<file path="config.mk">
export PLATFORM = asap7
export DESIGN_NAME = ring_controller
export DESIGN_NICKNAME = d
export VERILOG_FILES = /design/src/rtl/ring_pkg.sv /design/src/rtl/ring_violation_check.sv /design/src/rtl/ring_controller.sv
export SDC_FILE = /design/constraint.sdc
export NUM_CORES = 1
export LEC_CHECK = 0
export ABC_AREA = 1
export BUFFER_PORTS_ARGS = -buffer_cell BUFx2_ASAP7_75t_R
export CAP_MARGIN = 10
export CORE_ASPECT_RATIO = 0.8
export CORE_MARGIN = 2.5
export CORE_UTILIZATION = 46
export CORNER = TC
export DETAILED_ROUTE_END_ITERATION = 8
export PLACE_DENSITY = 0.9
export REMOVE_ABC_BUFFERS = 1
export SYNTH_ARGS = -nofsm -noshare
export SYNTH_HDL_FRONTEND = slang
export SYNTH_SLANG_ARGS = --single-unit
</file>
<file path="constraint.sdc">
# times in ps, capacitances in fF
create_clock -name clock -period 280 [get_ports clock]
set_clock_uncertainty 20 [all_clocks]
set_input_delay 56 -clock clock [delete_from_list [all_inputs] [get_ports clock]]
set_output_delay 56 -clock clock [all_outputs]
set_load 1 [all_outputs]
</file>
<file path="src/rtl/ring_pkg.sv">
// Shared types and helpers for the privilege-ring controller.
//   ring_state_t  : controller states (KERNEL, USER, ENTRY, FAULT)
//   fault_cause_t : fault cause encoding reported on io_faultCause
//   is_below/is_above : 32-bit unsigned compares against parameter limits.
//     Routing the compares through a function keeps limits such as 0 or
//     2^ADDR_W-1 from turning into constant-false expressions at the call site.
package ring_pkg;

  typedef enum logic [1:0] {
    KERNEL = 2'd0,
    USER   = 2'd1,
    ENTRY  = 2'd2,
    FAULT  = 2'd3
  } ring_state_t;

  typedef enum logic [2:0] {
    CAUSE_NONE  = 3'd0,
    CAUSE_JUMP  = 3'd1,
    CAUSE_WRITE = 3'd2,
    CAUSE_READA = 3'd3,
    CAUSE_READB = 3'd4,
    CAUSE_MEM   = 3'd5
  } fault_cause_t;

  function automatic logic is_below(input logic [31:0] value, input logic [31:0] limit);
    return value < limit;
  endfunction

  function automatic logic is_above(input logic [31:0] value, input logic [31:0] limit);
    return value > limit;
  endfunction

endpackage

</file>
<file path="src/rtl/ring_violation_check.sv">
// Combinational user-ring privilege checker.
// Inputs : jump request/target and syscall flag, register write/read selects
//          with their valid bits, data access and address.
// Outputs: violation - any check failed
//          cause     - lowest-numbered failing check (fault_cause_t encoding)
//          addr      - offending jump target, register select or data address
// The caller qualifies the result with the current ring and io_run.
module ring_violation_check
  import ring_pkg::*;
#(
  parameter int ADDR_W         = 16,
  parameter int SEL_W          = 5,
  parameter int RING0_LAST     = 65535,
  parameter int RING0_ENTRY    = 0,
  parameter int PRIV_MEM_WORDS = 0,
  parameter int PRIV_REG_COUNT = 0
) (
  input  logic              jump,
  input  logic [ADDR_W-1:0] jump_target,
  input  logic              syscall_pending,
  input  logic              write_enable,
  input  logic [SEL_W-1:0]  write_sel,
  input  logic              read_a_valid,
  input  logic [SEL_W-1:0]  a_sel,
  input  logic              read_b_valid,
  input  logic [SEL_W-1:0]  b_sel,
  input  logic              data_access,
  input  logic [ADDR_W-1:0] data_address,
  output logic              violation,
  output logic [2:0]        cause,
  output logic [ADDR_W-1:0] addr
);

  logic jump_into_kernel;
  logic legal_entry;

  assign jump_into_kernel = jump && !is_above(32'(jump_target), 32'(RING0_LAST));
  assign legal_entry      = (jump_target == ADDR_W'(RING0_ENTRY)) && syscall_pending;

  // If/else order implements the fixed priority: lowest cause number wins.
  always_comb begin
    violation = 1'b0;
    cause     = CAUSE_NONE;
    addr      = '0;
    if (jump_into_kernel && !legal_entry) begin
      violation = 1'b1;
      cause     = CAUSE_JUMP;
      addr      = jump_target;
    end else if (write_enable && is_below(32'(write_sel), 32'(PRIV_REG_COUNT))) begin
      violation = 1'b1;
      cause     = CAUSE_WRITE;
      addr      = ADDR_W'(write_sel);
    end else if (read_a_valid && is_below(32'(a_sel), 32'(PRIV_REG_COUNT))) begin
      violation = 1'b1;
      cause     = CAUSE_READA;
      addr      = ADDR_W'(a_sel);
    end else if (read_b_valid && is_below(32'(b_sel), 32'(PRIV_REG_COUNT))) begin
      violation = 1'b1;
      cause     = CAUSE_READB;
      addr      = ADDR_W'(b_sel);
    end else if (data_access && is_below(32'(data_address), 32'(PRIV_MEM_WORDS))) begin
      violation = 1'b1;
      cause     = CAUSE_MEM;
      addr      = data_address;
    end
  end

endmodule

</file>
<file path="src/rtl/ring_controller.sv">
// Privilege-ring controller between the core and its program/data memories.
// Inputs : clock, reset (async active-low), io_run, PC, jump/target,
//          syscall flag, data access/address, register read/write selects.
// Outputs: memory offsets, ring flag, syscall ack/return PC/count,
//          sticky fault flag/cause/address, halt request.
//
// state  | meaning
// KERNEL | privileged, no checks, jump above RING0_LAST enters USER
// USER   | unprivileged, every access checked, offsets applied
// ENTRY  | one-cycle syscall entry (ack pulse), then KERNEL
// FAULT  | violation latched, core halted until reset
module ring_controller
  import ring_pkg::*;
#(
  parameter int ADDR_W         = 16,
  parameter int SEL_W          = 5,
  parameter int RING0_LAST     = 65535,
  parameter int RING0_ENTRY    = 0,
  parameter int PRIV_MEM_WORDS = 0,
  parameter int PRIV_REG_COUNT = 0
) (
  input  logic              clock,
  input  logic              reset,
  input  logic              io_run,
  input  logic [ADDR_W-1:0] io_programCounter,
  input  logic              io_jump,
  input  logic [ADDR_W-1:0] io_jumpTarget,
  input  logic              io_syscallPending,
  input  logic              io_dataAccess,
  input  logic [ADDR_W-1:0] io_dataAddress,
  input  logic              io_readAValid,
  input  logic              io_readBValid,
  input  logic [SEL_W-1:0]  io_aSel,
  input  logic [SEL_W-1:0]  io_bSel,
  input  logic              io_writeEnable,
  input  logic [SEL_W-1:0]  io_writeSel,
  output logic [ADDR_W-1:0] io_programMemoryOffset,
  output logic [ADDR_W-1:0] io_dataMemoryOffset,
  output logic              io_privileged,
  output logic              io_syscallAck,
  output logic [ADDR_W-1:0] io_returnPc,
  output logic [15:0]       io_syscallCount,
  output logic              io_fault,
  output logic [2:0]        io_faultCause,
  output logic [ADDR_W-1:0] io_faultAddr,
  output logic              io_halt
);

  // User space starts right after the last kernel address.
  localparam logic [ADDR_W-1:0] USER_OFFSET = ADDR_W'(RING0_LAST + 1);

  ring_state_t       state;
  logic              jump_to_user;
  logic              violation;
  logic [2:0]        chk_cause;
  logic [ADDR_W-1:0] chk_addr;

  assign jump_to_user = io_jump && is_above(32'(io_jumpTarget), 32'(RING0_LAST));

  ring_violation_check #(
    .ADDR_W        (ADDR_W),
    .SEL_W         (SEL_W),
    .RING0_LAST    (RING0_LAST),
    .RING0_ENTRY   (RING0_ENTRY),
    .PRIV_MEM_WORDS(PRIV_MEM_WORDS),
    .PRIV_REG_COUNT(PRIV_REG_COUNT)
  ) u_check (
    .jump           (io_jump),
    .jump_target    (io_jumpTarget),
    .syscall_pending(io_syscallPending),
    .write_enable   (io_writeEnable),
    .write_sel      (io_writeSel),
    .read_a_valid   (io_readAValid),
    .a_sel          (io_aSel),
    .read_b_valid   (io_readBValid),
    .b_sel          (io_bSel),
    .data_access    (io_dataAccess),
    .data_address   (io_dataAddress),
    .violation      (violation),
    .cause          (chk_cause),
    .addr           (chk_addr)
  );

  always_ff @(posedge clock or negedge reset) begin
    if (!reset) begin
      state           <= KERNEL;
      io_returnPc     <= '0;
      io_syscallCount <= '0;
      io_faultCause   <= CAUSE_NONE;
      io_faultAddr    <= '0;
    end else if (io_run) begin
      case (state)
        KERNEL: begin
          if (jump_to_user) state <= USER;
        end
        USER: begin
          if (violation) begin
            state         <= FAULT;
            io_faultCause <= chk_cause;
            io_faultAddr  <= chk_addr;
          end else if (io_jump && !jump_to_user) begin
            // Without a violation, a downward jump can only be the legal syscall entry.
            state           <= ENTRY;
            io_returnPc     <= io_programCounter + ADDR_W'(1);
            io_syscallCount <= io_syscallCount + 16'd1;
          end
        end
        ENTRY: begin
          state <= jump_to_user ? USER : KERNEL;
        end
        FAULT: begin
          state <= FAULT;
        end
        default: state <= KERNEL;
      endcase
    end
  end

  // Moore decode: offsets switch on the edge after the jump, so the first
  // fetch at the new target already sees the new ring's offset.
  assign io_privileged          = (state != USER);
  assign io_programMemoryOffset = (state == USER) ? USER_OFFSET : '0;
  assign io_dataMemoryOffset    = (state == USER) ? USER_OFFSET : '0;
  assign io_syscallAck          = (state == ENTRY);
  assign io_fault               = (state == FAULT);
  assign io_halt                = (state == FAULT);

endmodule

</file>
==> out/metrics.cfg, run 1 <==
[run_status]
outcome = complete, no violations

[synthesis]
synth_cell_types = 28
yosysTopAreaCellShare = 0.3807
synth-compound-area-share = 0.1608
syn_area_per_cell_um2 = 0.1333
synth_area_leaders = DFFASRHQNx1 38%, OAI21x1 12%, NAND2x1 7.8%, XOR2x2 6.6%, INVx1 5.9%
synthesis.area_um2 = 50.78
yosysWarnings = 1
ys_ff_latch = 51
yosysTopAreaCell = DFFASRHQNx1
synthAdderAreaFrac = 0
synthXorXnorAreaFrac = 0.07580
synthSimpleGateAreaFrac = 0.2300
synthCells = 381
yosysSeqAreaShare = 0.3807
synth_comb_area_leader = simple AND/OR/NAND/NOR gates

[die]
die_area_um2 = 241.1
dieWidth_um = 16.75
coreArea_um2 = 107.1
start_util = 0.4743
num_rows = 34
boundaryPins = 159
die_height_um = 14.40

[routing]
drt_wl_total_um = 1136
vias_per_cell = 5.682
wl_per_cell_um = 1.795
drc_errors = 0
via_count = 3597
ant_nets = 0
drtIter0Drc = 29
drt-pass1-iter-count = 4

[sta]
hold_slack_ps = 1.997
rsz0062_at_grt = yes
setup_violations = 0
timing.fmax_ghz = 3.601
worstMarginPinSlew_ps = 86.39
post-route-period-util = 0.9918
hold_violations = 0
period_minus_slack_ps = 277.7
layout_setup_ws_ps = 2.293
slew_headroom = 0.7300
report.final.slew_viol_count = 0

[layout]
diodes = 0
layout-drive-gt1-share = 0.3327
fillers = 556
final_common_cell = BUFx2
fin_area_um2 = 64.21
syn2layout_area_growth_pct = 26.44
fin_nets = 636
layout_common_cells = 104 x BUFx2, 69 x INVx1, 54 x OAI21x1, 51 x DFFASRHQNx1, 51 x TIEHIx1

[clocking]
clock-sinks = 51
cts_tree = built
clkTransAtPathRegs_ps = 28
cts_buffer_depth = 2
cts_root_buf = BUFx4
clock_latency_ps = 57
h-tree-depth = 2
numCtsBuffers = 5

[placement]
io_buffers = 89
place_ws_ps = -1.530
routabilityCongestion = 0.5417
placed_area_um2 = 60.86
dpl.hpwl_um = 942.7

[pwr]
finalPower_mw = 0.5916
pwr_density_cell_nw_per_um2 = 9214
power_leakage_nw = 50.43
ir_drop_v = 0.003075

[worst_setup_path]
cp_slowest_cell = DFFASRHQNx1
critPathKind = flip-flop to flip-flop
required_ps = 298
critPathLaunchType = flip-flop
cp-end-kind = flip-flop
critPathMaxStageDelay_ps = 73
cp_max_fo = 11
path_cells = INVx3 > NAND2x1 > OR3x2 > INVx3 > OA21x2 > BUFx6f > NAND2x1 > OAI21x1
cp_data_arrival_time_ps = 296

[global_route]
grt_pass1_wl_um = 1747
grt.total_usage = 0.05509
grt_max_degree = 27
grt_overflow = 0
grt_pass1_vias = 3444

[run]
drv_cap = 0

[hold_path]
hold_class = input pin to flip-flop

[metal layers]
layer | wire length, µm | up-vias | track usage
M1 | - | 1413 | -
M2 | 375 | 1893 | 0.1047
M3 | 550 | 219 | 0.1128
M4 | 148 | 70 | 0.03444
M5 | 61 | 2 | 0.01713
M6 | 0 | 0 | 0
M7 | 0 | - | 0
[cell families (layout without fill, tap and decap cells)]
kind of cell	count (synthesis)	count (layout)
AO/OA/AOI/OAI	71	71
XOR/XNOR	24	24
buffers and inverters	118	219
flip-flops	51	51
other	2	85
AND/OR/NAND/NOR	115	115
[cells in the mapped netlist]
| cell | number |
|---|---|
| NOR3x2 | 1 |
| INVx3 | 2 |
| NOR2x1 | 30 |
| AOI21x1 | 12 |
| BUFx6f | 4 |
| INVx1 | 69 |
| DFFASRHQNx1 | 51 |
| TIELOx1 | 1 |
| OR4x1 | 2 |
| BUFx12f | 4 |
| TIEHIx1 | 1 |
| NAND3x1 | 9 |
| OA21x2 | 2 |
| AO21x1 | 3 |
| NOR3x1 | 8 |
| OAI21x1 | 54 |
| BUFx2 | 37 |
| NAND2x2 | 1 |
| AND3x1 | 5 |
| NAND2x1 | 45 |
| AND2x2 | 6 |
| INVx4 | 1 |
| BUFx3 | 1 |
| OR3x1 | 2 |
| XOR2x2 | 21 |
| AND4x1 | 5 |
| XNOR2x2 | 3 |
| AND3x2 | 1 |
[layout make-up]
class | count | area (µm²) | area share
Timing Repair Buffer | 139 | 11.15 | 0.1737
Tap cell | 68 | 1.983 | 0.03088
Multi-Input combinational cell | 210 | 23.82 | 0.3710
Clock buffer | 8 | 0.9331 | 0.01453
Tie cell | 85 | 3.718 | 0.05790
Sequential cell | 51 | 19.33 | 0.3011
Inverter | 72 | 3.266 | 0.05086
[timing repair]
item | in CTS | in global routing
endpoints found under the setup margin | 5 | 19
resized for setup | 1 | 9
gates cloned | 0 | 0
hold endpoints to repair | 32 | 4
pin swaps | 0 | 2
setup buffers | 0 | 10
hold buffers | 12 | 4
[where the power goes]
group	switching, mW	internal, mW	total, mW
registers	0.0298	0.209	0.239
clock network	0.0652	0.0599	0.125
logic	0.118	0.109	0.227
total	0.213	0.378	0.592
[through the flow]
stage                 util  cells  setup TNS [ps]
floorplan                -    418           -4340
global placement    0.5684    599               0
detailed placement  0.5684    599          -5.303
CTS                 0.5854    619         -0.8312
global route        0.5997    633          -40.58
finish              0.5997    633               0
[flip-flops by register name (all words and copies together), names as in the netlist]
name / flops
io_syscallCount: 16
io_faultCause: 1
io_faultAddr: 16
io_returnPc: 16
state: 2
[worst paths after layout]
check / from / to / slack [ps] / cells past startpoint
max in group asynchronous: reset / io_returnPc[13]$_DFFE_PN0P_ / 195 / 3
max reg2reg: state[0]$_DFFE_PN0P_ / io_faultAddr[10]$_DFFE_PN0P_ / 2 / 8
min: io_jumpTarget[14] / io_faultAddr[14]$_DFFE_PN0P_ / 2 / 3
min reg2reg: io_faultAddr[15]$_DFFE_PN0P_ / io_faultAddr[15]$_DFFE_PN0P_ / 35 / 1
min in group asynchronous: reset / io_syscallCount[6]$_DFFE_PN0P_ / 12 / 3
max: state[0]$_DFFE_PN0P_ / io_faultAddr[10]$_DFFE_PN0P_ / 2 / 8
[worst max-delay path, delay by kind of cell, from the launching register on]
kind | cells | cell delay (ps)
AOI/OAI and AO/OA | 2 | 39
buffers and inverters | 3 | 52
DFF | 1 | 73
and+or+nand+nor | 3 | 71
Note: power is estimated with default switching activity, not from simulation.
==> inputs of run 2 (changes only) <==
- CORE_UTILIZATION: 46 -> 51
- PLACE_DENSITY: 0.9 -> 0.94
- SLEW_MARGIN: unset -> 30
- clock period: 280 -> 310 ps (I/O delays scaled with it)
==> run 2 against run 1 <==
Routed wire length fell by 3.4%. Final cell count fell by 6.6%. Largest power group unchanged. Final area fell by 6.0%. Largest cell class unchanged. Maximum frequency fell by 7.4%. Non-clock buffer count fell by 36. Die area fell by 6.7%.
==> out/metrics.cfg, run 2 (synthesis gave the netlist of run 1 again) <==
[pwr]
swShare = 0.3762
pwr-share-seq = 0.450
power_leakage_nw = 44.12
internal_power_mw = 0.3005
comb_power_share = 0.364
pwr_density_cell_nw_per_um2 = 7981
power_frac_clock = 0.186
p_sw_mw = 0.1812
ir_drop_v = 0.006081

[clocking]
cts_buffer_depth = 2
numCtsBuffers = 5
clock-sinks = 51
cts_root_buf = BUFx4
cts-resized-gates = 0
clkTransAtPathRegs_ps = 27
clock_latency_ps = 57
cts_tree = built
post-cts-setup-buffers = 0
h-tree-depth = 2

[sta]
report.final.slew_viol_count = 0
hold_violations = 0
setup_violations = 0
rsz0062_at_grt = no
hold_slack_ps = 3.341
worstMarginPinSlew_ps = 122.2
timing.fmax_ghz = 3.333
period_minus_slack_ps = 300.1
post-route-period-util = 0.9679
slew_headroom = 0.6181

[routing]
wl_per_cell_um = 1.856
via_count = 3433
vias_per_cell = 5.809
ant_nets = 0
drtIter0Drc = 60
drc_errors = 0
drt-pass1-iter-count = 4
drt_wl_total_um = 1097

[worst_setup_path]
critPathKind = flip-flop to flip-flop
crit_buf_inv = 3
path_cells = INVx3 > NAND2x1 > OR3x1 > INVx3 > OA21x2 > BUFx3 > NAND2x1 > OAI21x1
cp-end-kind = flip-flop
required_ps = 329
critPathLaunchType = flip-flop
cp_data_arrival_time_ps = 319
critPathMaxStageDelay_ps = 74
cpLargestDelayFamily = simple AND/OR/NAND/NOR gates
cp_slowest_cell = DFFASRHQNx1
cp_max_fo = 11

[layout]
diodes = 0
reg_top3 = io_faultAddr: 16 flops, io_returnPc: 16 flops, io_syscallCount: 16 flops
layout-drive-gt1-share = 0.2789
layout_common_cells = 92 x BUFx2, 69 x INVx1, 54 x OAI21x1, 51 x DFFASRHQNx1, 51 x TIEHIx1
fin_util = 0.6311
layout.cells.non_filler = 591
syn2layout_area_growth_pct = 18.86
fin_nets = 600
final_common_cell = BUFx2
fillers = 490

[hold_path]
hold_class = input pin to flip-flop

[die]
die_area_um2 = 225.0
boundaryPins = 159
die_height_um = 13.93
start_util = 0.5309
num_rows = 32
coreArea_um2 = 95.64
dieWidth_um = 16.16

[global_route]
grt_max_degree = 28
grt_pass1_vias = 3356
grt.total_usage = 0.05767
grt_overflow = 0
grt_pass1_wl_um = 1698

[placement]
dpl.hpwl_um = 947.5
routabilityCongestion = 0.5508
io_buffers = 89
dp_cells = 583

[run_status]
outcome = complete, no violations

[run]
drv_cap = 0

## run 2: cell count changes in the layout (fill, tap and decap cells not counted), sizes merged
cell	delta
BUF	-38
## run 2: power groups by stage
stage	registers [mW]	logic [mW]	clock network (mW)
floorplan	0.220	0.0980	0
global placement	0.220	0.174	0
detailed placement	0.222	0.178	0
CTS	0.217	0.179	0.0909
global route	0.219	0.189	0.0965
finish	0.217	0.175	0.0896
## run 2: layer usage
| layer | global-route usage | up-vias | wire length, µm | part of all wire |
|---|---|---|---|---|
| M1 | - | 1339 | - | - |
| M6 | 0 | 2 | 0 | 0 |
| M7 | 0 | - | 0 | 0 |
| M5 | 0.02546 | 2 | 76 | 0.069 |
| M4 | 0.03442 | 75 | 132 | 0.12 |
| M3 | 0.1121 | 188 | 510 | 0.46 |
| M2 | 0.1110 | 1827 | 376 | 0.34 |
## run 2: layout make-up
class                   count  area [µm²]  share of cell area
multi-input cells         210       23.69              0.3925
inverters                  72       3.251             0.05386
well taps                  64       1.866             0.03092
repair buffers            103       7.917              0.1312
flip-flops and latches     51       19.33              0.3203
clock buffers               6      0.5832            0.009662
tie cells                  85       3.718             0.06159
## run 2: worst register-to-register path, delay by kind of cell, from the launching register on
kind / cells / stage delay (ps)
AND/OR/NAND/NOR: 3 / 78
AO/OA/AOI/OAI: 2 / 38
flip-flops: 1 / 74
buffers and inverters: 3 / 72
## run 2: what timing repair did
action | 4_1_cts | 5_1_grt
endpoints found under the hold margin | 5 | 0
hold buffers | 2 | 0
setup endpoints to repair | 0 | 0
## run 2: final timing paths
| path | start | endpoint | slack [ps] | depth (start not counted) |
|---|---|---|---|---|
| hold reg to reg | io_returnPc[6]$_DFFE_PN0P_ | io_returnPc[6]$_DFFE_PN0P_ | 35 | 1 |
| max in group asynchronous | reset | io_syscallCount[9]$_DFFE_PN0P_ | 166 | 3 |
| min in group asynchronous | reset | io_syscallCount[5]$_DFFE_PN0P_ | 10 | 2 |
| setup reg to reg | state[0]$_DFFE_PN0P_ | io_faultAddr[2]$_DFFE_PN0P_ | 10 | 8 |
| hold / removal | io_programCounter[7] | io_returnPc[7]$_DFFE_PN0P_ | 3 | 3 |
| setup / recovery | state[0]$_DFFE_PN0P_ | io_faultAddr[2]$_DFFE_PN0P_ | 10 | 8 |
## run 2: stage by stage
stage                     area [µm²]  setup TNS (ps)  setup WS (ps)  total power [mW]
after floorplan                49.99           -2900         -103.6            0.3181
after global placement         59.63               0          14.17            0.3942
after detailed placement       59.63               0          9.631            0.4000
after CTS                      60.36               0          11.75            0.4868
after global routing           60.36               0          1.238            0.5049
final                          60.36               0          9.947            0.4817
==> inputs of run 3 (changes only) <==
- CORE_MARGIN: 2.5 -> unset
- CTS_CLUSTER_DIAMETER: unset -> 40
==> run 3 against run 2 <==
Clock-buffer cell count unchanged. Critical path type unchanged. Maximum frequency is 0.70% lower. Non-clock buffer count decreased by 5. Critical endpoint is now io_faultAddr[11]$_DFFE_PN0P_. Flip-flop and latch count unchanged. First-iteration DRC count decreased by 25%. Die area down 36%. Power rose by 1.4%.
==> out/metrics.cfg, run 3 (synthesis gave the netlist of run 1 again) <==
[global_route]
grt.total_usage = 0.07730
grt_pass1_vias = 3362
grt_max_degree = 33
grt_overflow = 0
grt_pass1_wl_um = 1499

[hold_path]
hold_end = io_returnPc[7]$_DFFE_PN0P_
worstHoldStart = io_programCounter[7]
hold_class = input pin to flip-flop
min_path_cells = 3

[routing]
drt_wl_total_um = 899
routed-wl-m3_um = 427
drc_errors = 0
drt-pass1-iter-count = 2
dr_wl_m4_um = 86
drtIter0Drc = 45
maxUsedRoutingLayer = M5
via_count = 3385
ant_nets = 0
wl_m2_um = 333
wl_per_cell_um = 1.529
vias_per_cell = 5.757

[clocking]
cts-resized-gates = 0
clkTransAtPathRegs_ps = 28
h-tree-depth = 2
cts_tree = built
clock-sinks = 51
cts_buffer_depth = 2
numCtsBuffers = 5
cts_root_buf = BUFx4
clock_latency_ps = 58

[worst_setup_path]
reg2reg_depth = 8
cp-end-kind = flip-flop
critPathKind = flip-flop to flip-flop
reg2reg_slack_ps = 8
required_ps = 329
reg2reg_from = state[0]$_DFFE_PN0P_
critPathLaunchType = flip-flop
cp_max_fo = 32
cp_data_arrival_time_ps = 322
r2r-end = io_faultAddr[11]$_DFFE_PN0P_

[sta]
hold_violations = 0
post-route-period-util = 0.9747
report.final.slew_viol_count = 0
worstMarginPinSlew_ps = 158.7
setup_violations = 0
timing.fmax_ghz = 3.310
tns_ps = 0
hold_slack_ps = 2.595
period_minus_slack_ps = 302.2
rsz0062_at_grt = no
slew_headroom = 0.5041

[pwr]
finalPower_mw = 0.4884
ir_drop_v = 0.004818
pwr_density_cell_nw_per_um2 = 8122
power_leakage_nw = 43.39

[layout]
fin_nets = 595
layout-drive-gt1-share = 0.2748
fillers = 510
multi_input_area_um2 = 23.69
syn2layout_area_growth_pct = 18.40
ff_latch_area_um2 = 19.33
reg_top3 = io_faultAddr: 16 flops, io_returnPc: 16 flops, io_syscallCount: 16 flops
final_common_cell = BUFx2
diodes = 0
layout_common_cells = 92 x BUFx2, 69 x INVx1, 54 x OAI21x1, 51 x DFFASRHQNx1, 51 x TIEHIx1
layout.cells.non_filler = 588

[placement]
io_buffers = 89
dp_cells = 577
dpl.hpwl_um = 752.8
routabilityCongestion = 0.5247

[die]
start_util = 0.5284
dieWidth_um = 13.16
boundaryPins = 159
die_area_um2 = 143.7
die_height_um = 10.93
num_rows = 32
coreArea_um2 = 96.11

[run_status]
outcome = complete, no violations

[run]
drv_cap = 0

==> run 3: through the flow <==
stage	instance area, µm²	setup WS (ps)	utilization
floorplan	49.99	-103.6	-
global placement	59.17	10.15	0.6156
detailed placement	59.17	5.630	0.6156
CTS	60.04	5.848	0.6247
global route	60.13	2.923	0.6256
finish	60.13	7.841	0.6256
==> run 3: critical path: stages, from the launching register on <==
cell and delay (ps):
DFFASRHQNx1 72, INVx3 19, NAND2x1 14, OR3x1 46, INVx3 18, OA21x2 25
BUFx10 33, NAND2x1 18, OAI21x1 11
==> run 3: worst max path at each step <==
| stage | slack, ps | depth (start not counted) | to | start |
|---|---|---|---|---|
| 2_1_floorplan | -104 | 7 | io_syscallCount[10]$_DFFE_PN0P_ | state[0]$_DFFE_PN0P_ |
| 3_3_place_gp | 10 | 8 | io_returnPc[1]$_DFFE_PN0P_ | io_jumpTarget[12] |
| 3_5_place_dp | 6 | 8 | io_faultAddr[10]$_DFFE_PN0P_ | state[0]$_DFFE_PN0P_ |
| 4_1_cts | 6 | 8 | io_faultAddr[11]$_DFFE_PN0P_ | state[0]$_DFFE_PN0P_ |
| 5_1_grt | 3 | 8 | io_faultAddr[11]$_DFFE_PN0P_ | state[0]$_DFFE_PN0P_ |
| 6_report | 8 | 8 | io_faultAddr[11]$_DFFE_PN0P_ | state[0]$_DFFE_PN0P_ |
==> run 3: what timing repair did <==
action / 4_1_cts / 5_1_grt
setup buffers: 0 / 1
setup endpoints to repair: 0 / 3
hold buffers: 2 / 0
endpoints found under the hold margin: 5 / 0
==> run 3: final cells by class <==
| cell class | count | area share |
|---|---|---|
| Multi-Input combinational cell | 210 | 0.3940 |
| Sequential cell | 51 | 0.3215 |
| Timing Repair Buffer | 98 | 0.1254 |
| Tie cell | 85 | 0.06183 |
| Inverter | 72 | 0.05407 |
| Tap cell | 64 | 0.03104 |
| Clock buffer | 6 | 0.009699 |
| Clock inverter | 2 | 0.002425 |
==> run 3: per-layer routing <==
layer	up-vias	global-route usage
M7	-	0
M6	0	0
M5	0	0.03078
M4	67	0.03268
M3	207	0.1487
M2	1780	0.1688
M1	1331	-
==> run 3: report_power, final <==
part,switching (mW),leakage (nW),internal [mW]
logic,0.0947,34.7,0.0801
clock network,0.0621,0.819,0.0353
registers,0.0272,7.92,0.189
total,0.184,43.4,0.304
